<file path="src/rtl/moore_seq_tx.sv">
// rtl/moore_seq_tx.sv - Moore-FSM serial pattern transmitter, MSB-first, with repeat and gap
module moore_seq_tx #(
    parameter int WIDTH = 8,
    parameter int LEN_W = 4,
    parameter int REP_W = 3
) (
    input  logic             clk,
    input  logic             rst,
    input  logic             start,
    input  logic [WIDTH-1:0] pattern,
    input  logic [LEN_W-1:0] len,
    input  logic [REP_W-1:0] reps,
    output logic             out,
    output logic             out_valid,
    output logic             busy,
    output logic             done
);

    localparam int IDX_W = (WIDTH > 1) ? $clog2(WIDTH) : 1;
    localparam logic [LEN_W-1:0] WIDTH_L = LEN_W'(WIDTH);

    typedef enum logic [1:0] {
        IDLE  = 2'd0,
        SHIFT = 2'd1,
        GAP   = 2'd2,
        DONE  = 2'd3
    } state_t;

    state_t           state_q, state_d;
    logic [WIDTH-1:0] pat_q, pat_d;
    logic [IDX_W-1:0] last_q, last_d;
    logic [IDX_W-1:0] idx_q, idx_d;
    logic [REP_W-1:0] rep_q, rep_d;
    logic             out_q, out_d;
    logic             valid_q, valid_d;
    logic             busy_q, busy_d;
    logic             done_q, done_d;

    logic [LEN_W-1:0] eff_len;
    logic [IDX_W-1:0] first_idx;

    // Oversized lengths are clamped so the index never leaves the pattern register.
    always_comb begin
        eff_len   = (len > WIDTH_L) ? WIDTH_L : len;
        first_idx = IDX_W'(eff_len - LEN_W'(1));
    end

    always_comb begin
        state_d = state_q;
        pat_d   = pat_q;
        last_d  = last_q;
        idx_d   = idx_q;
        rep_d   = rep_q;

        case (state_q)
            IDLE: begin
                if (start && (len != '0)) begin
                    pat_d   = pattern;
                    last_d  = first_idx;
                    idx_d   = first_idx;
                    rep_d   = reps;
                    state_d = SHIFT;
                end
            end
            SHIFT: begin
                if (idx_q == '0) begin
                    if (rep_q != '0) begin
                        rep_d   = rep_q - REP_W'(1);
                        idx_d   = last_q;
                        state_d = GAP;
                    end else begin
                        state_d = DONE;
                    end
                end else begin
                    idx_d = idx_q - IDX_W'(1);
                end
            end
            GAP:     state_d = SHIFT;
            DONE:    state_d = IDLE;
            default: state_d = IDLE;
        endcase
    end

    // Outputs are decoded from the next state so they land in registers on the same edge.
    always_comb begin
        out_d   = (state_d == SHIFT) ? pat_d[idx_d] : 1'b0;
        valid_d = (state_d == SHIFT);
        busy_d  = (state_d == SHIFT) || (state_d == GAP);
        done_d  = (state_d == DONE);
    end

    always_ff @(posedge clk or negedge rst) begin
        if (!rst) begin
            state_q <= IDLE;
            pat_q   <= '0;
            last_q  <= '0;
            idx_q   <= '0;
            rep_q   <= '0;
            out_q   <= 1'b0;
            valid_q <= 1'b0;
            busy_q  <= 1'b0;
            done_q  <= 1'b0;
        end else begin
            state_q <= state_d;
            pat_q   <= pat_d;
            last_q  <= last_d;
            idx_q   <= idx_d;
            rep_q   <= rep_d;
            out_q   <= out_d;
            valid_q <= valid_d;
            busy_q  <= busy_d;
            done_q  <= done_d;
        end
    end

    assign out       = out_q;
    assign out_valid = valid_q;
    assign busy      = busy_q;
    assign done      = done_q;

endmodule

</file>
<file path="config.mk">
export PLATFORM = asap7
export DESIGN_NAME = moore_seq_tx
export DESIGN_NICKNAME = d
export VERILOG_FILES = /design/src/rtl/moore_seq_tx.sv
export SDC_FILE = /design/constraint.sdc
export NUM_CORES = 1
export LEC_CHECK = 0
export BUFFER_PORTS_ARGS = -buffer_cell BUFx4_ASAP7_75t_R
export CAP_MARGIN = 25
export CORE_MARGIN = 0.75
export CORE_UTILIZATION = 51
export CORNER = TC
export CTS_CLUSTER_DIAMETER = 5
export DETAILED_ROUTE_END_ITERATION = 6
export GPL_TIMING_DRIVEN = 0
export PLACE_DENSITY = 0.78
export SYNTH_ARGS = -nofsm -noshare
export SYNTH_HDL_FRONTEND = slang
export SYNTH_SLANG_ARGS = --single-unit
</file>
<file path="constraint.sdc">
# times in ps, capacitances in fF
create_clock -name clk -period 320 [get_ports clk]
set_clock_uncertainty 10 [all_clocks]
set_input_delay 16 -clock clk [delete_from_list [all_inputs] [get_ports clk]]
set_output_delay 16 -clock clk [all_outputs]
set_load 5 [all_outputs]
</file>
<file path="asap7_excerpts/config.mk">
# Some lines of asap7/config.mk
# A value set with ?= is a default, which the design's own settings replace.
export DONT_USE_CELLS          = *x1p*_ASAP7* *xp*_ASAP7*
export DONT_USE_CELLS          += SDF* ICG*
export IO_PLACER_H             ?= M4
export IO_PLACER_V             ?= M5
export MIN_ROUTING_LAYER       ?= M2
export MIN_CLK_ROUTING_LAYER   ?= M4
export MAX_ROUTING_LAYER       ?= M7
</file>
<file path="asap7_excerpts/tech.lef">
# Some lines of asap7/lef/asap7_tech_1x_201209.lef
LAYER M2
  TYPE ROUTING ;
  DIRECTION HORIZONTAL ;
  WIDTH 0.018 ;
  PITCH 0.045 0.036 ;
END M2
LAYER M3
  TYPE ROUTING ;
  DIRECTION VERTICAL ;
  PITCH 0.036 ;
  WIDTH 0.018 ;
END M3
LAYER M4
  TYPE ROUTING ;
  DIRECTION HORIZONTAL ;
  PITCH 0.048 ;
  WIDTH 0.024 ;
END M4
LAYER M5
  TYPE ROUTING ;
  DIRECTION VERTICAL ;
  PITCH 0.048 ;
  WIDTH 0.024 ;
END M5
LAYER M6
  TYPE ROUTING ;
  DIRECTION HORIZONTAL ;
  PITCH 0.064 ;
  WIDTH 0.032 ;
END M6
LAYER M7
  TYPE ROUTING ;
  DIRECTION VERTICAL ;
  PITCH 0.064 ;
  WIDTH 0.032 ;
  TYPE ROUTING ;
  DIRECTION VERTICAL ;
END M7
# Some lines of asap7/lef/asap7sc7p5t_28_R_1x_220121a.lef
SITE asap7sc7p5t
  CLASS CORE ;
  SIZE 0.054 BY 0.270 ;
END asap7sc7p5t
</file>
<file path="asap7_excerpts/setRC.tcl">
# Some lines of asap7/setRC.tcl
# Resistance in kohm and capacitance in fF, per um of wire. Final timing uses extracted values instead.
set_layer_rc -layer M2 -resistance 4.62311E-02 -capacitance 1.84542E-01
set_layer_rc -layer M3 -resistance 3.63251E-02 -capacitance 1.53955E-01
set_layer_rc -layer M4 -resistance 2.03083E-02 -capacitance 1.89434E-01
set_layer_rc -layer M5 -resistance 1.93005E-02 -capacitance 1.71593E-01
set_layer_rc -layer M6 -resistance 1.18619E-02 -capacitance 1.76146E-01
set_layer_rc -layer M7 -resistance 1.25311E-02 -capacitance 1.47030E-01
set_wire_rc -signal -resistance 3.23151E-02 -capacitance 1.73323E-01
set_wire_rc -clock -resistance 5.13971E-02 -capacitance 1.44549E-01
</file>
<file path="asap7_excerpts/cells.lib">
/* Excerpt of the cell library that the flow read, with its values unchanged. It holds, for a
   selection of cell families, the type with the most total area after synthesis of the first run.
   Some cells of the worst setup path after synthesis of the first run are included. Some of that
   path's arcs have their delay table, in full. Where several tables fit an arc's edges, the slowest
   sets its delay; tables that set no delay on this path are left out. Further tables are examples,
   with their first few index points only. All files have the units and conditions of the first.
   Other cells, attributes and tables are omitted. */
/* asap7/lib/NLDM/asap7sc7p5t_AO_RVT_TT_nldm_211120.lib.gz */
library (asap7sc7p5t_AO_RVT_TT_nldm_211120) {
  delay_model : table_lookup;
  capacitive_load_unit (1,ff);
  leakage_power_unit : "1pW";
  time_unit : "1ps";
  voltage_unit : "1V";
  input_threshold_pct_fall : 50;
  input_threshold_pct_rise : 50;
  nom_temperature : 25;
  nom_voltage : 0.7;
  output_threshold_pct_fall : 50;
  output_threshold_pct_rise : 50;
  slew_lower_threshold_pct_fall : 10;
  slew_lower_threshold_pct_rise : 10;
  slew_upper_threshold_pct_fall : 90;
  slew_upper_threshold_pct_rise : 90;
  operating_conditions (PVT_0P7V_25C) {
    process : 1;
    temperature : 25;
    voltage : 0.7;
  }
  cell (AOI21x1_ASAP7_75t_R) {
    area : 0.11664;
    leakage_power () {
      value : 126.959;
    }
    pin (Y) {
      direction : output;
      function : "(!A1 * !B) + (!A2 * !B)";
    }
    pin (A1) {
      direction : input;
      capacitance : 1.11252;
    }
    pin (A2) {
      direction : input;
      capacitance : 0.963289;
    }
    pin (B) {
      direction : input;
      capacitance : 1.13437;
    }
  }
}
/* asap7/lib/NLDM/asap7sc7p5t_INVBUF_RVT_TT_nldm_220122.lib.gz */
library (asap7sc7p5t_INVBUF_RVT_TT_nldm_211120) {
  cell (INVx1_ASAP7_75t_R) {
    area : 0.04374;
    leakage_power () {
      value : 51.1588;
    }
    pin (Y) {
      direction : output;
      function : "!A";
    }
    pin (A) {
      direction : input;
      capacitance : 0.619928;
    }
  }
}
/* asap7/lib/NLDM/asap7sc7p5t_OA_RVT_TT_nldm_211120.lib.gz */
library (asap7sc7p5t_OA_RVT_TT_nldm_211120) {
  lu_table_template (delay_template_7x7_x1) {
    variable_1 : input_net_transition;
    variable_2 : total_output_net_capacitance;
  }
  cell (OA33x2_ASAP7_75t_R) {
    area : 0.1458;
    pin (Y) {
      direction : output;
      function : "(A1 * B1) + (A1 * B2) + (A1 * B3) + (A2 * B1) + (A2 * B2) + (A2 * B3) + (A3 * B1) + (A3 * B2) + (A3 * B3)";
      timing () {
        related_pin : "A1";
        timing_sense : positive_unate;
        timing_type : combinational;
        when : "(!A2 * !A3 * B1 * B2 * B3)";
        cell_fall (delay_template_7x7_x1) {
          index_1 ("5, 10, 20, 40, 80, 160, 320");
          index_2 ("1.44, 2.88, 5.76, 11.52, 23.04, 46.08, 92.16");
          values ( \
            "40.9509, 45.2433, 51.9743, 63.165, 83.0474, 120.961, 195.969", \
            "42.102, 46.4022, 53.1666, 64.3674, 84.2459, 122.146, 197.15", \
            "44.0779, 48.3566, 55.1415, 66.3479, 86.231, 124.137, 199.147", \
            "48.0002, 52.2817, 59.0494, 70.2715, 90.1137, 128, 203.015", \
            "54.8107, 59.177, 66.0419, 77.3357, 97.1585, 135.068, 210.057", \
            "65.5468, 70.1925, 77.3136, 88.8399, 109.047, 147.096, 222.01", \
            "81.6455, 86.6488, 94.2275, 106.166, 126.724, 164.955, 240.068" \
          );
        }
      }
    }
    pin (A1) {
      direction : input;
      capacitance : 0.515753;
    }
    pin (A2) {
      direction : input;
      capacitance : 0.48583;
    }
    pin (A3) {
      direction : input;
      capacitance : 0.550441;
    }
    pin (B1) {
      direction : input;
      capacitance : 0.548862;
    }
    pin (B2) {
      direction : input;
      capacitance : 0.529477;
    }
    pin (B3) {
      direction : input;
      capacitance : 0.585068;
    }
  }
}
/* asap7/lib/NLDM/asap7sc7p5t_SEQ_RVT_TT_nldm_220123.lib */
library (asap7sc7p5t_SEQ_RVT_TT_nldm_220123) {
  power_lut_template (passive_power_template_7x1) {
    variable_1 : input_transition_time;
  }
  cell (DFFASRHQNx1_ASAP7_75t_R) {
    area : 0.37908;
    leakage_power () {
      value : 288.555;
    }
    pin (QN) {
      direction : output;
      function : "IQN";
    }
    pin (CLK) {
      direction : input;
      capacitance : 0.462899;
      internal_power () {
        when : "(!D * !RESETN * !SETN * !QN)";
        rise_power (passive_power_template_7x1) {
          index_1 ("5, 10");
          values ( \
            "0.267014, 0.264108" \
          );
        }
      }
    }
    pin (D) {
      direction : input;
      capacitance : 0.561679;
    }
    pin (RESETN) {
      direction : input;
      capacitance : 0.73979;
    }
    pin (SETN) {
      direction : input;
      capacitance : 1.07945;
    }
    ff (IQN,IQNN) {
      clear : "!SETN";
      clocked_on : "CLK";
      next_state : "!D";
      preset : "!RESETN";
    }
  }
}
/* asap7/lib/NLDM/asap7sc7p5t_SIMPLE_RVT_TT_nldm_211120.lib.gz */
library (asap7sc7p5t_SIMPLE_RVT_TT_nldm_211120) {
  lu_table_template (delay_template_7x7_x1) {
    variable_1 : input_net_transition;
    variable_2 : total_output_net_capacitance;
  }
  cell (AND3x1_ASAP7_75t_R) {
    area : 0.08748;
    leakage_power () {
      value : 100.76;
    }
    pin (Y) {
      direction : output;
      function : "(A * B * C)";
      timing () {
        related_pin : "C";
        timing_sense : positive_unate;
        timing_type : combinational;
        cell_fall (delay_template_7x7_x1) {
          index_1 ("5, 10, 20, 40, 80, 160, 320");
          index_2 ("0.72, 1.44, 2.88, 5.76, 11.52, 23.04, 46.08");
          values ( \
            "15.2217, 17.9227, 22.8361, 32.3047, 51.0386, 88.4037, 163.031", \
            "17.0598, 19.7513, 24.6789, 34.1354, 52.8242, 90.1979, 164.866", \
            "20.4921, 23.1757, 28.1149, 37.596, 56.3429, 93.7186, 168.351", \
            "25.9776, 28.7748, 33.8401, 43.3522, 62.1222, 99.5001, 174.129", \
            "33.5416, 36.483, 41.5734, 51.1135, 69.9449, 107.366, 182.001", \
            "43.6568, 46.8735, 52.1871, 61.8455, 80.6515, 118.115, 192.813", \
            "57.1916, 60.8755, 66.6782, 76.5294, 95.3139, 132.64, 207.373" \
          );
        }
      }
    }
    pin (A) {
      direction : input;
      capacitance : 0.589755;
    }
    pin (B) {
      direction : input;
      capacitance : 0.553015;
    }
    pin (C) {
      direction : input;
      capacitance : 0.55229;
    }
  }
  cell (OR4x1_ASAP7_75t_R) {
    area : 0.10206;
    pin (Y) {
      direction : output;
      function : "(A) + (B) + (C) + (D)";
      timing () {
        related_pin : "C";
        timing_sense : positive_unate;
        timing_type : combinational;
        cell_fall (delay_template_7x7_x1) {
          index_1 ("5, 10, 20, 40, 80, 160, 320");
          index_2 ("0.72, 1.44, 2.88, 5.76, 11.52, 23.04, 46.08");
          values ( \
            "35.9731, 40.037, 46.6531, 57.6871, 77.3839, 115.103, 189.812", \
            "37.0221, 41.0928, 47.6996, 58.7343, 78.4318, 116.153, 190.878", \
            "39.0437, 43.1296, 49.7185, 60.7637, 80.4681, 118.192, 192.902", \
            "42.902, 46.9748, 53.553, 64.5761, 84.3151, 121.999, 196.723", \
            "48.9047, 53.1594, 59.9944, 71.2785, 91.1183, 128.847, 203.599", \
            "57.799, 62.252, 69.3914, 80.9664, 101.113, 139.253, 214.079", \
            "72.4638, 77.395, 85.0351, 97.0847, 117.632, 155.857, 231.049" \
          );
        }
      }
    }
    pin (A) {
      direction : input;
      capacitance : 0.596175;
    }
    pin (B) {
      direction : input;
      capacitance : 0.551855;
    }
    pin (C) {
      direction : input;
      capacitance : 0.547777;
    }
    pin (D) {
      direction : input;
      capacitance : 0.567232;
    }
  }
}
</file>
## Yosys cells after proc, flatten, opt, wreduce, memory -nomap -nowiden

Index checks and enable logic that the tools add are counted.

| storage, ports and cells | value |
|---|---|
| flip-flop bits (word level) | 23 |
| output and inout bits | 4 |

| cells by class | value |
|---|---|
| add/subtract/negate cells | 3 |
| magnitude comparators | 2 |
| eq/ne operators | 9 |
| mux-type cells | 18 |
| reductions and logical operators | 9 |

Operator list:

| kind | number |
|---|---|
| $mux W3 | 7 |
| $mux W8 | 2 |
| $pmux W3 S2 | 2 |
| $sub A3 B1 Y3 const B | 3 |
| $eq A2 B2 Y1 const B | 4 |
| $pmux W2 S4 | 1 |
| $ne A2 B2 Y1 const B | 3 |
| $eq A2 B1 Y1 const B | 2 |
| $gt A4 B4 Y1 const B | 1 |
| $lt A3 B4 Y1 const B | 1 |
| $mux W2 | 2 |
| $reduce_and A4 Y1 | 1 |
| $reduce_bool A4 Y1 | 1 |
| $bmux W1 S3 | 1 |
| $logic_not A3 Y1 | 1 |
| $mux W1 | 3 |
| $reduce_bool A3 Y1 | 1 |
| $logic_not A2 Y1 | 1 |
| $reduce_and A2 Y1 | 1 |
| $reduce_bool A2 Y1 | 1 |
| $logic_and A1 B1 Y1 | 1 |
| $logic_or A1 B1 Y1 | 1 |

## Longest topological paths before layout

Gate-level depths: netlist of the first run.

| logic depth | value |
|---|---|
| depth in word-level cells | 8 |
| depth in mapped cells | 8 |
| mapped depth without buffers | 7 |

## Worst setup path after synthesis of the first run

No wires, ideal clock.

| timing | value |
|---|---|
| path type | flip-flop to flip-flop |
| from | register state_q[0] |
| to | register out_q, in the netlist out |
| data arrival time | 303.9 ps |
| required time | 302.3 ps |
| path slack | -1.6 ps |
| cell stages (with the launch flop) | 8 |
| buffers on the path | 1 |
| period minus slack after synthesis | 321.6 ps |
| cells stage by stage | DFFASRHQNx1 AND3x1 OA211x2 OR4x1 BUFx6f OA211x2 OA33x2 AND3x2 |

| on the way | value |
|---|---|
| longest elaborated chain between the ends | 5 |

RTL lines:

| what | RTL line | source |
|---|---|---|
| start, declared | 29 | `state_t state_q, state_d;` |
| start signal, assigned | 104 | `state_q <= state_d;` |
| $eq A2 B1 Y1 or $logic_not A2 Y1 (tied branches) | 55 | `case (state_q)` |
| $pmux W3 S2 * | 55 |  |
| net idx_d[0] | 32 | `logic [IDX_W-1:0] idx_q, idx_d;` |
| $bmux W1 S3 * | 86 | `out_d = (state_d == SHIFT) ? pat_d[idx_d] : 1'b0;` |
| $mux W1 (not written as such) * | 86 |  |
| $mux W1 * | 86 |  |
| net out_d | 34 | `logic out_q, out_d;` |
| end signal, assigned | 109 | `out_q <= out_d;` |
| end, declared | 34 |  |

Mark *: on every way through the listed nets, which the timed path passes. The rest lies on a longest branch. The select of a mux whose other input is x is not followed.
A chain may end at the register's enable or synchronous reset.

## Worst setup path in the final report of the first run

Ends and elaborated chain as after synthesis.

## Cells and area after synthesis of the first run, for the excerpt's cell types

Cells by type:

| cell type | number | area of all instances (µm²) |
|---|---|---|
| DFFASRHQNx1 | 23 | 8.719 |
| AOI21x1 | 7 | 0.816 |
| AND3x1 | 9 | 0.787 |
| INVx1 | 16 | 0.700 |
| OA33x2 | 2 | 0.292 |
| OR4x1 | 2 | 0.204 |
| other types (24) | 74 | 8.106 |
| total | 133 | 19.625 |

## Slew, load and delay along the worst setup path after synthesis of the first run

No wires, ideal clock.

| launch | value |
|---|---|
| path type | flip-flop to flip-flop |
| clock arrival at the launching flip-flop | 0.0 ps |

Arcs:

| cell type | pins | edge in and out | input slew (ps) | load (fF) | arc delay (ps) |
|---|---|---|---|---|---|
| DFFASRHQNx1 | CLK to QN | rise to fall | 0.0 | 3.87 | 70.1 |
| AND3x1 | C to Y | fall to fall | 44.5 | 2.84 | 34.6 |
| OA211x2 | C to Y | fall to fall | 22.5 | 0.55 | 40.5 |
| OR4x1 | C to Y | fall to fall | 12.5 | 1.20 | 40.3 |
| BUFx6f | A to Y | fall to fall | 17.6 | 5.99 | 22.8 |
| OA211x2 | C to Y | fall to fall | 11.6 | 0.52 | 36.6 |
| OA33x2 | A1 to Y | fall to fall | 12.4 | 0.57 | 40.0 |
| AND3x2 | C to Y | fall to fall | 13.8 | 0.56 | 19.1 |

| end of the path | value |
|---|---|
| data arrival time | 303.9 ps |
| required time | 302.3 ps |
| path slack | -1.6 ps |

==> summary.txt, run 1 <==
Run status
  – Outcome: finished with violations
  – Failing checks: negative setup slack

Critical path
  – Slowest CP cell: DFFASRHQNx1
  – Critical path class: reg -> reg
  – Max stage delay on crit path: slightly above 80 ps
  – Crit. End Element: flip-flop
  – Crit start category: flip-flop
  – Worst Path Buf+Inv: 1
  – Crit-path max FO: 5
  – Critical Path AT: between 300 and 400 ps
  – Critical path's top delay family: compound AO/OA/AOI/OAI gates
  – CP Cell Sequence: AND3x4 > OA211x2 > OR4x1 > BUFx6f > OA211x2 > OA33x2 > AND3x2
  – Crit-path most repeated cell: OA211x2
  – Required @ worst endpoint: approximately 360 ps

Placed design
  – # port buffers: 21
  – DP HPWL: approximately 260 um
  – Final Wtd Congestion: around 0.48

Final layout
  – Post-layout nets: approximately 230
  – Filler Cell Count: between 200 and 250
  – Area growth syn-to-layout: 35.73%
  – Proportion of layout cells with a drive suffix above 1: a little over two fifths
  – Util after Layout: 72.85%
  – Diodes inserted: 0

Global routing
  – Grt M3 use: between 10% and 20%
  – First-pass GRT wire length: between 600 and 700 um
  – GRT busiest layer: M3
  – Number of global-route vias before repair: around 1500
  – GR Util M4: ~2.2%
  – Largest net degree at the start of global routing: 24
  – M2 Use GR: between 10% and 20%
  – Grt ovf: 0
  – Gr usage total: between 8 and 9%

Route
  – Vias: ~1500
  – Initial DRC count: 38
  – M3 WL: about 200 um
  – DRT antenna net count: 0
  – M4 WL: 34 um
  – Wl on M2: 130 um
  – DRT Wirelength: 374 um
  – Routed WL per cell: about 1.5 um
  – DRC: 0
  – Vias per inst: ~6.1
  – Drt pass-1 iters: 2

Floorplan
  – Initial Util: 53.67%
  – Die X: 7.703 um
  – Die area: 59.34 um^2
  – Die Ht: slightly below 8 um
  – IO Pins: 22
  – Core footprint: 36.57 um^2
  – FP Rows: 22

Pwr
  – Reg power frac: roughly a third
  – PnR Total Power: 558.0 uW
  – Comb power frac: between 60% and 70%
  – Leakage: between 15 and 20 nW
  – Worst vdd ir: 0.006112 V
  – Sw Ratio: about two fifths
  – Clock share of power: 6.8%
  – PwrDens: 20950 mW/mm^2
  – Net Sw Power: ~220 uW
  – Power Internal: between 300 and 400 uW

Timing
  – Fmax: approximately 3.1 GHz
  – Final WS setup: -5.744 ps
  – Post-route minimum period: about 330 ps
  – Final setup violation count: 1
  – Max transition margin: ~67%
  – Tcrit/Tclk final: 101.8%
  – Worst-Margin Slew: 104.0 ps
  – Unrepaired setup endpoints after global routing: true
  – Hold Violations, Final: 0
  – Worst hold margin: about 2.8 ps
  – Slew Viols, Final: 0
  – Setup TNS: -5.744 ps

Synth
  – Synthesized area: 19.63 um^2
  – Synth top area cells: DFFASRHQNx1 (44%), AOI21x1 (4.2%), AND3x1 (4.0%), AO21x1 (3.6%), AOI211x1 (3.6%)
  – Biggest area consumer among synthesized cells: DFFASRHQNx1
  – Synth Instances: roughly 130
  – Synth warnings: 1
  – Asr flop ratio synth: 100.0%
  – Ys flop type: DFFASRHQNx1
  – Commonest cells in the netlist: DFFASRHQNx1 (23), INVx1 (16), AND3x1 (9)
  – Cell variety after synth: 30
  – Top-area cell type share of the netlist area: between 40% and 50%
  – Most frequent cell after synthesis: DFFASRHQNx1
  – Seq cells post-synth: 23
  – Syn_area_per_cell: between 0.1 and 0.15 um^2
  – Seq/Total Area, Yosys: around 44%

CTS
  – Num CTS Buffers: 3
  – H-tree levels: 1
  – Root buffer cell: BUFx2
  – Clock transition at path regs: ~37 ps
  – Clock Path Buffers: 2
  – CTS tree: built
  – Worst-Skew Late Latency: ~50 ps
  – Clock Sinks: 23

Worst hold path
  – Class of the worst hold path: in -> reg

Run
  – Max cap viols: 0
per-layer routing:
metal / vias up / part of all wire, %
M7: - / 0
M6: 0 / 0
M5: 0 / 3.2
M4: 16 / 9.1
M3: 91 / 53
M2: 833 / 35
M1: 604 / -
layout by cell type, fill, tap and decap left out, drive strengths merged:
| cell | count |
|---|---|
| BUF | 60 |
| DFFASRHQN | 23 |
| TIEHI | 23 |
| INV | 16 |
| AND3 | 10 |
| NAND2 | 8 |
| AO21 | 8 |
| AOI21 | 7 |
| AND2 | 7 |
| OA21 | 6 |
| OA211 | 6 |
| OR3 | 6 |
| NAND3 | 4 |
| AOI211 | 4 |
| NOR2 | 3 |
| OAI21 | 3 |
| OR4 | 3 |
| AOI221 | 2 |
| OA33 | 2 |
| AND4 | 2 |
| OA31 | 1 |
| XNOR2 | 1 |
| AND5 | 1 |
| OA22 | 1 |
| AO32 | 1 |
| AOI22 | 1 |
worst reg2reg max path, delay by kind of cell (launching register included):
kind                   cells  stage delay, ps
AOI/OAI and AO/OA          3             111
buffers and inverters      1              23
DFF                        1              82
and+or+nand+nor            3             101
state kept, by name, summed over array words and instances (netlist names):
name and cells:
busy 1, done 1, idx_q 3, last_q 3, out 1, out_valid 1
pat_q 8, rep_q 3, state_q 2
power by group through the flow:
stage	Sequential (mW)	Combinational, mW	Clock, mW
final	0.183	0.337	0.0381
after detailed placement	0.186	0.309	0
after CTS	0.182	0.330	0.0390
after global placement	0.185	0.305	0
after global routing	0.186	0.354	0.0410
after floorplan	0.182	0.265	0
layout make-up:
type	count	area (um^2)	area share [%]
Tap cell	44	1.283	4.817
Inverter	16	0.7144	2.682
Buffer	6	0.5249	1.970
Multi-Input combinational cell	87	9.769	36.67
Clock buffer	4	0.2916	1.095
Timing Repair Buffer	50	4.330	16.26
Sequential cell	23	8.719	32.73
Tie cell	23	1.006	3.777
metrics by stage:
stage	worst slack, ps	instance area, um^2	cells
2_1_floorplan	2.066	20.60	155
5_1_grt	-11.56	26.64	253
6_report	-5.744	26.64	253
3_3_place_gp	-11.90	24.03	220
3_5_place_dp	-11.03	24.03	220
4_1_cts	-1.283	26.46	251
timing repair:
action / in CTS / in global routing
setup buffers: 3 / 1
cloned: 1 / 0
gates resized for setup: 3 / 1
pin swaps: 8 / 0
endpoints found under the hold margin: 35 / 1
hold buffers: 23 / 1
endpoints found under the setup margin: 1 / 1
logic make-up (layout without fill, tap and decap cells):
group | count (synthesis) | count (layout) | synth area share, %
buffers and inverters | 22 | 76 | 6.166
xor gates and xnor gates | 1 | 1 | 0.8172
AOI/OAI and AO/OA | 42 | 42 | 26.52
other | 1 | 23 | 0.2229
DFF | 23 | 23 | 44.43
and+or+nand+nor | 44 | 44 | 21.84
worst paths after layout:
path                       startpoint         end  slack, ps  cells after the start
setup / recovery           state_q[0]         out         -6                      7
hold / removal                reps[0]    rep_q[0]          3                      3
setup reg to reg           state_q[0]         out         -6                      7
max in group asynchronous         rst  state_q[0]        254                      4
min in group asynchronous         rst    pat_q[0]         14                      4
hold reg to reg             last_q[2]   last_q[2]         45                      1
No activity file was read; power rests on OpenSTA's default activity.
==> inputs of run 2 (changes only) <==
Settings changed: HOLD_SLACK_MARGIN set to 5.0.
==> run 2 against run 1 <==
- the run still ends with negative setup slack unresolved
- critical endpoint unchanged
- sequential share of layout area down 0.18 points
- critical path depth unchanged
- largest power group unchanged
- first-iteration DRC count down 2.6%
- highest routed layer unchanged
==> summary.txt, run 2 (synthesis gave the netlist of run 1 again) <==
Timing
  – Post-route minimum period: about 320 ps
  – Final setup violation count: 1
  – Fmax: 3.083 GHz
  – Tcrit/Tclk final: 101.4%
  – Worst-Margin Slew: 103.1 ps
  – Slew Viols, Final: 0
  – Final WS setup: -4.324 ps
  – Hold Violations, Final: 0
  – Unrepaired setup endpoints after global routing: true
  – Max transition margin: between 60% and 70%
  – Setup TNS: -4.324 ps

Final layout
  – Largest register FFs: 8
  – Largest Register: pat_q
  – Post-layout nets: 230
  – Commonest non-fill, non-tap cell in the layout: BUFx2
  – Proportion of layout cells with a drive suffix above 1: about 43%
  – Most frequent cells in the layout: BUFx2 (34), DFFASRHQNx1 (23), TIEHIx1 (23), BUFx4 (21), INVx1 (15)
  – Diodes inserted: 0
  – Area growth syn-to-layout: 36.48%

CTS
  – H-tree levels: 1
  – Worst-Skew Late Latency: around 49 ps
  – Num CTS Buffers: 3
  – CTS tree: built
  – Clock Sinks: 23
  – Clock transition at path regs: about 39 ps
  – Root buffer cell: BUFx2
  – Clock Path Buffers: 2

Pwr
  – Comb power frac: 60.5%
  – Leakage: about 18 nW
  – Clock share of power: a little under 7%
  – Reg power frac: about a third
  – Worst vdd ir: 0.006146 V
  – Net Sw Power: 225.0 uW
  – Sw Ratio: just over 40%
  – PwrDens: 20870 mW/mm^2
  – Power Internal: 334.0 uW

Critical path
  – Critical path class: reg -> reg
  – Crit-path max FO: 5
  – Crit start category: flip-flop
  – Critical Path AT: between 300 and 400 ps
  – Crit. End Element: flip-flop
  – Required @ worst endpoint: 360 ps

Global routing
  – First-pass GRT wire length: about 650 um
  – Largest net degree at the start of global routing: 24
  – Gr usage total: between 8 and 9%
  – Number of global-route vias before repair: between 1500 and 2000
  – Grt ovf: 0

Floorplan
  – Die area: 59.34 um^2
  – Die Ht: slightly below 8 um
  – Die X: 7.703 um
  – Core footprint: roughly 37 um^2
  – Initial Util: between 50% and 60%
  – IO Pins: 22
  – FP Rows: 22

Route
  – Vias: approximately 1500
  – Routed WL per cell: around 1.5 um
  – Vias per inst: 5.953
  – Initial DRC count: 37
  – DRC: 0
  – M3 WL: 194 um
  – M4 WL: about 35 um
  – Drt pass-1 iters: 4
  – Wl on M2: 130 um
  – DRT Wirelength: between 300 and 400 um
  – DRT antenna net count: 0

Placed design
  – DP Worst Slack: -11.03 ps
  – DP HPWL: approximately 260 um
  – # port buffers: 21
  – Final Wtd Congestion: slightly below 0.5

Run
  – Max cap viols: 0

Run status
  – Failing checks: negative setup slack
  – Outcome: finished with violations

Worst hold path
  – Class of the worst hold path: in -> reg
==> run 2: critical path, cell delays in order (launching register included) <==
cell and delay, ps:
DFFASRHQNx1 82, AND3x4 37, OA211x2 35, OR4x1 43, BUFx6f 23, OA211x2 34, OA33x2 40, AND3x2 19
==> run 2: layout make-up <==
cell class                      instances  area, um^2
Buffer                                  6      0.5249
Clock buffer                            4      0.2916
Fill cell                             203       9.783
Inverter                               16      0.7144
Multi-Input combinational cell         87       9.769
Sequential cell                        23       8.719
Tap cell                               44       1.283
Tie cell                               23       1.006
Timing Repair Buffer                   52       4.476
==> run 2: path summary, 6_finish.rpt <==
check                           startpoint         end  slack, ps  cells past startpoint
max in group asynchronous              rst  state_q[0]        254                      4
min in group asynchronous              rst    pat_q[2]         15                      4
worst min register to register   last_q[2]   last_q[2]         45                      1
worst min-delay path            pattern[3]    pat_q[3]         14                      4
worst max-delay path            state_q[0]         out         -4                      7
worst max register to register  state_q[0]         out         -4                      7
==> run 2: stage by stage <==
| stage | cells | hold WS (ps) | util, % | area (um^2) | power [mW] |
|---|---|---|---|---|---|
| final | 255 | 13.94 | 73.25 | 26.78 | 0.5591 |
| after global routing | 255 | 11.41 | 73.25 | 26.78 | 0.5815 |
| after CTS | 254 | 12.34 | 72.97 | 26.68 | 0.5521 |
| after detailed placement | 220 | 18.28 | 65.71 | 24.03 | 0.4947 |
| after global placement | 220 | 17.81 | 65.71 | 24.03 | 0.4901 |
| after floorplan | 155 | -15.16 | - | 20.60 | 0.4469 |
==> run 2: power groups by stage <==
stage               logic [mW]  registers, mW  clock network (mW)
floorplan                0.265          0.182                   0
global placement         0.305          0.185                   0
detailed placement       0.309          0.186                   0
CTS                      0.331          0.182              0.0390
global route             0.355          0.186              0.0410
finish                   0.338          0.183              0.0381
==> run 2: repair_timing <==
item / CTS / global route
hold buffers: 26 / 0
gates cloned: 1 / 0
hold endpoints to repair: 36 / 0
pin swaps: 8 / 0
resized for setup: 3 / 1
setup buffers: 3 / 1
setup endpoints to repair: 1 / 1
==> run 2: metal layers <==
| metal | part of all wire (%) | vias to the layer above | global-route usage (%) |
|---|---|---|---|
| M1 | - | 608 | - |
| M2 | 35 | 809 | 17.77 |
| M3 | 52 | 86 | 18.78 |
| M4 | 9.4 | 15 | 2.369 |
| M5 | 2.7 | 0 | 3.111 |
| M6 | 0 | 0 | 0 |
| M7 | 0 | - | 0 |
==> inputs of run 3 (changes only) <==
Settings changed: BUFFER_PORTS_ARGS -buffer_cell BUFx4_ASAP7_75t_R to not set, CORE_UTILIZATION 51 to 45, DONT_BUFFER_PORTS set to 1, PLACE_DENSITY 0.78 to 0.65.
==> run 3 against run 2 <==
- the flow still finishes with violations (negative setup slack)
- clock power decreased by 2%
- flip-flop and latch count did not move
- power rose by 3.1%
- critical path depth did not move
- non-clock buffer count is 4 higher
- critical endpoint unchanged
- largest power group unchanged
==> summary.txt, run 3 (synthesis gave the netlist of run 1 again) <==
Run status
  – Outcome: finished with violations
  – Failing checks: negative setup slack

CTS
  – H-tree levels: 1
  – Num CTS Buffers: 3
  – Clock Sinks: 23
  – Worst-Skew Late Latency: ~48 ps
  – Clock Path Buffers: 2
  – CTS tree: built
  – Clock transition at path regs: 37 ps
  – Root buffer cell: BUFx2

Floorplan
  – Core footprint: 42.69 um^2
  – FP Rows: 24
  – Initial Util: 45.97%
  – IO Pins: 22
  – Die area: 65.66 um^2
  – Die X: ~8.1 um
  – Die Ht: 8.103 um

Route
  – DRT antenna net count: 0
  – Routed WL per cell: 1.494 um
  – Vias: between 1500 and 2000
  – M3 WL: 200 um
  – Vias per inst: 6.008
  – Wl on M2: about 160 um
  – DRT Wirelength: 393 um
  – Initial DRC count: 11
  – DRC: 0
  – Drt pass-1 iters: 3
  – M4 WL: around 27 um

Placed design
  – DP Worst Slack: -11.58 ps
  – # port buffers: 0
  – DP HPWL: 257.6 um
  – Final Wtd Congestion: 0.5143
  – Placed Cells: ~200

Timing
  – Final setup violation count: 1
  – Setup TNS: -0.1777 ps
  – Tcrit/Tclk final: 100.1%
  – Unrepaired setup endpoints after global routing: true
  – Slew Viols, Final: 0
  – Final WS setup: -0.1777 ps
  – Max transition margin: 68.52%
  – Worst-Margin Slew: ~100 ps
  – Hold Violations, Final: 0
  – Post-route minimum period: 320.2 ps
  – Fmax: 3.123 GHz

Final layout
  – Diodes inserted: 0
  – Commonest non-fill, non-tap cell in the layout: BUFx2
  – Largest Register: pat_q
  – Proportion of layout cells with a drive suffix above 1: around 44%
  – Post-layout nets: between 200 and 250
  – Area growth syn-to-layout: 35.58%
  – Largest register FFs: 8
  – Util after Layout: between 60% and 70%
  – Non-filler instance count after layout: 263
  – Most frequent cells in the layout: BUFx2 (58), DFFASRHQNx1 (23), TIEHIx1 (23), INVx1 (15)

Critical path
  – Crit-path max FO: 5
  – Critical Path AT: between 300 and 400 ps
  – Slowest CP cell: DFFASRHQNx1
  – Crit start category: flip-flop
  – Max stage delay on crit path: approximately 76 ps
  – Worst Path Buf+Inv: 1
  – Crit. End Element: flip-flop
  – CP Cell Sequence: AND3x4 > OA211x2 > OR4x1 > BUFx6f > OA211x2 > OA33x2 > AND3x2
  – Critical path's top delay family: compound AO/OA/AOI/OAI gates
  – Critical path class: reg -> reg
  – Crit-path most repeated cell: OA211x2
  – Required @ worst endpoint: between 300 and 400 ps

Pwr
  – Leakage: 17.72 nW
  – Worst vdd ir: 0.004100 V
  – PwrDens: between 20000 and 25000 mW/mm^2
  – PnR Total Power: a little under 600 uW

Worst hold path
  – Class of the worst hold path: in -> reg

Run
  – Max cap viols: 0

Global routing
  – Gr usage total: around 7.6%
  – First-pass GRT wire length: around 660 um
  – Largest net degree at the start of global routing: 24
  – Number of global-route vias before repair: 1520
  – Grt ovf: 0
## run 3: metal layers
layer,vias up,global-route usage [%],share of wire (%)
M1,616,-,-
M2,864,17.13,39
M3,85,16.28,51
M4,15,1.625,6.9
M5,0,1.779,2.5
M6,0,0,0
M7,-,0,0
## run 3: final timing paths
check	startpoint	to	slack (ps)	depth (start not counted)
max in group asynchronous	rst	rep_q[2]	257	4
setup / recovery	state_q[0]	out	-0.2	7
min in group asynchronous	rst	pat_q[3]	15	4
hold / removal	pattern[7]	pat_q[7]	8	4
setup reg to reg	state_q[0]	out	-0.2	7
hold reg to reg	last_q[2]	last_q[2]	49	1
## run 3: stage by stage
step	cell area [um^2]	hold slack (ps)
2_1_floorplan	20.60	-15.16
3_3_place_gp	22.00	-14.73
3_5_place_dp	22.00	-14.76
4_1_cts	26.49	5.464
5_1_grt	26.61	5.941
6_report	26.61	7.944
## run 3: cell type report
class,count,area (um^2)
timing repair buffer,56,4.170
tie,23,1.006
buffer,6,0.5249
inverter,16,0.7290
tap,48,1.400
multi-input combinational,87,9.769
sequential,23,8.719
clock buffer,4,0.2916
fill,232,16.08
## run 3: worst register-to-register path, delay by kind of cell (launching register included)
family | cells | stage delay [ps]
DFF | 1 | 76
and+or+nand+nor | 3 | 99
AOI/OAI and AO/OA | 3 | 113
buffers and inverters | 1 | 24
## run 3: timing repair
item,4_1_cts,5_1_grt
cloned,1,0
hold buffers,50,0
setup endpoints to repair,1,1
resized for setup,3,2
setup buffers,4,1
pin swaps,4,1
endpoints found under the hold margin,40,0
## run 3: where the power goes
part	internal, mW	switching [mW]
Combinational	0.187	0.169
Sequential	0.147	0.0358
Clock	0.0128	0.0247
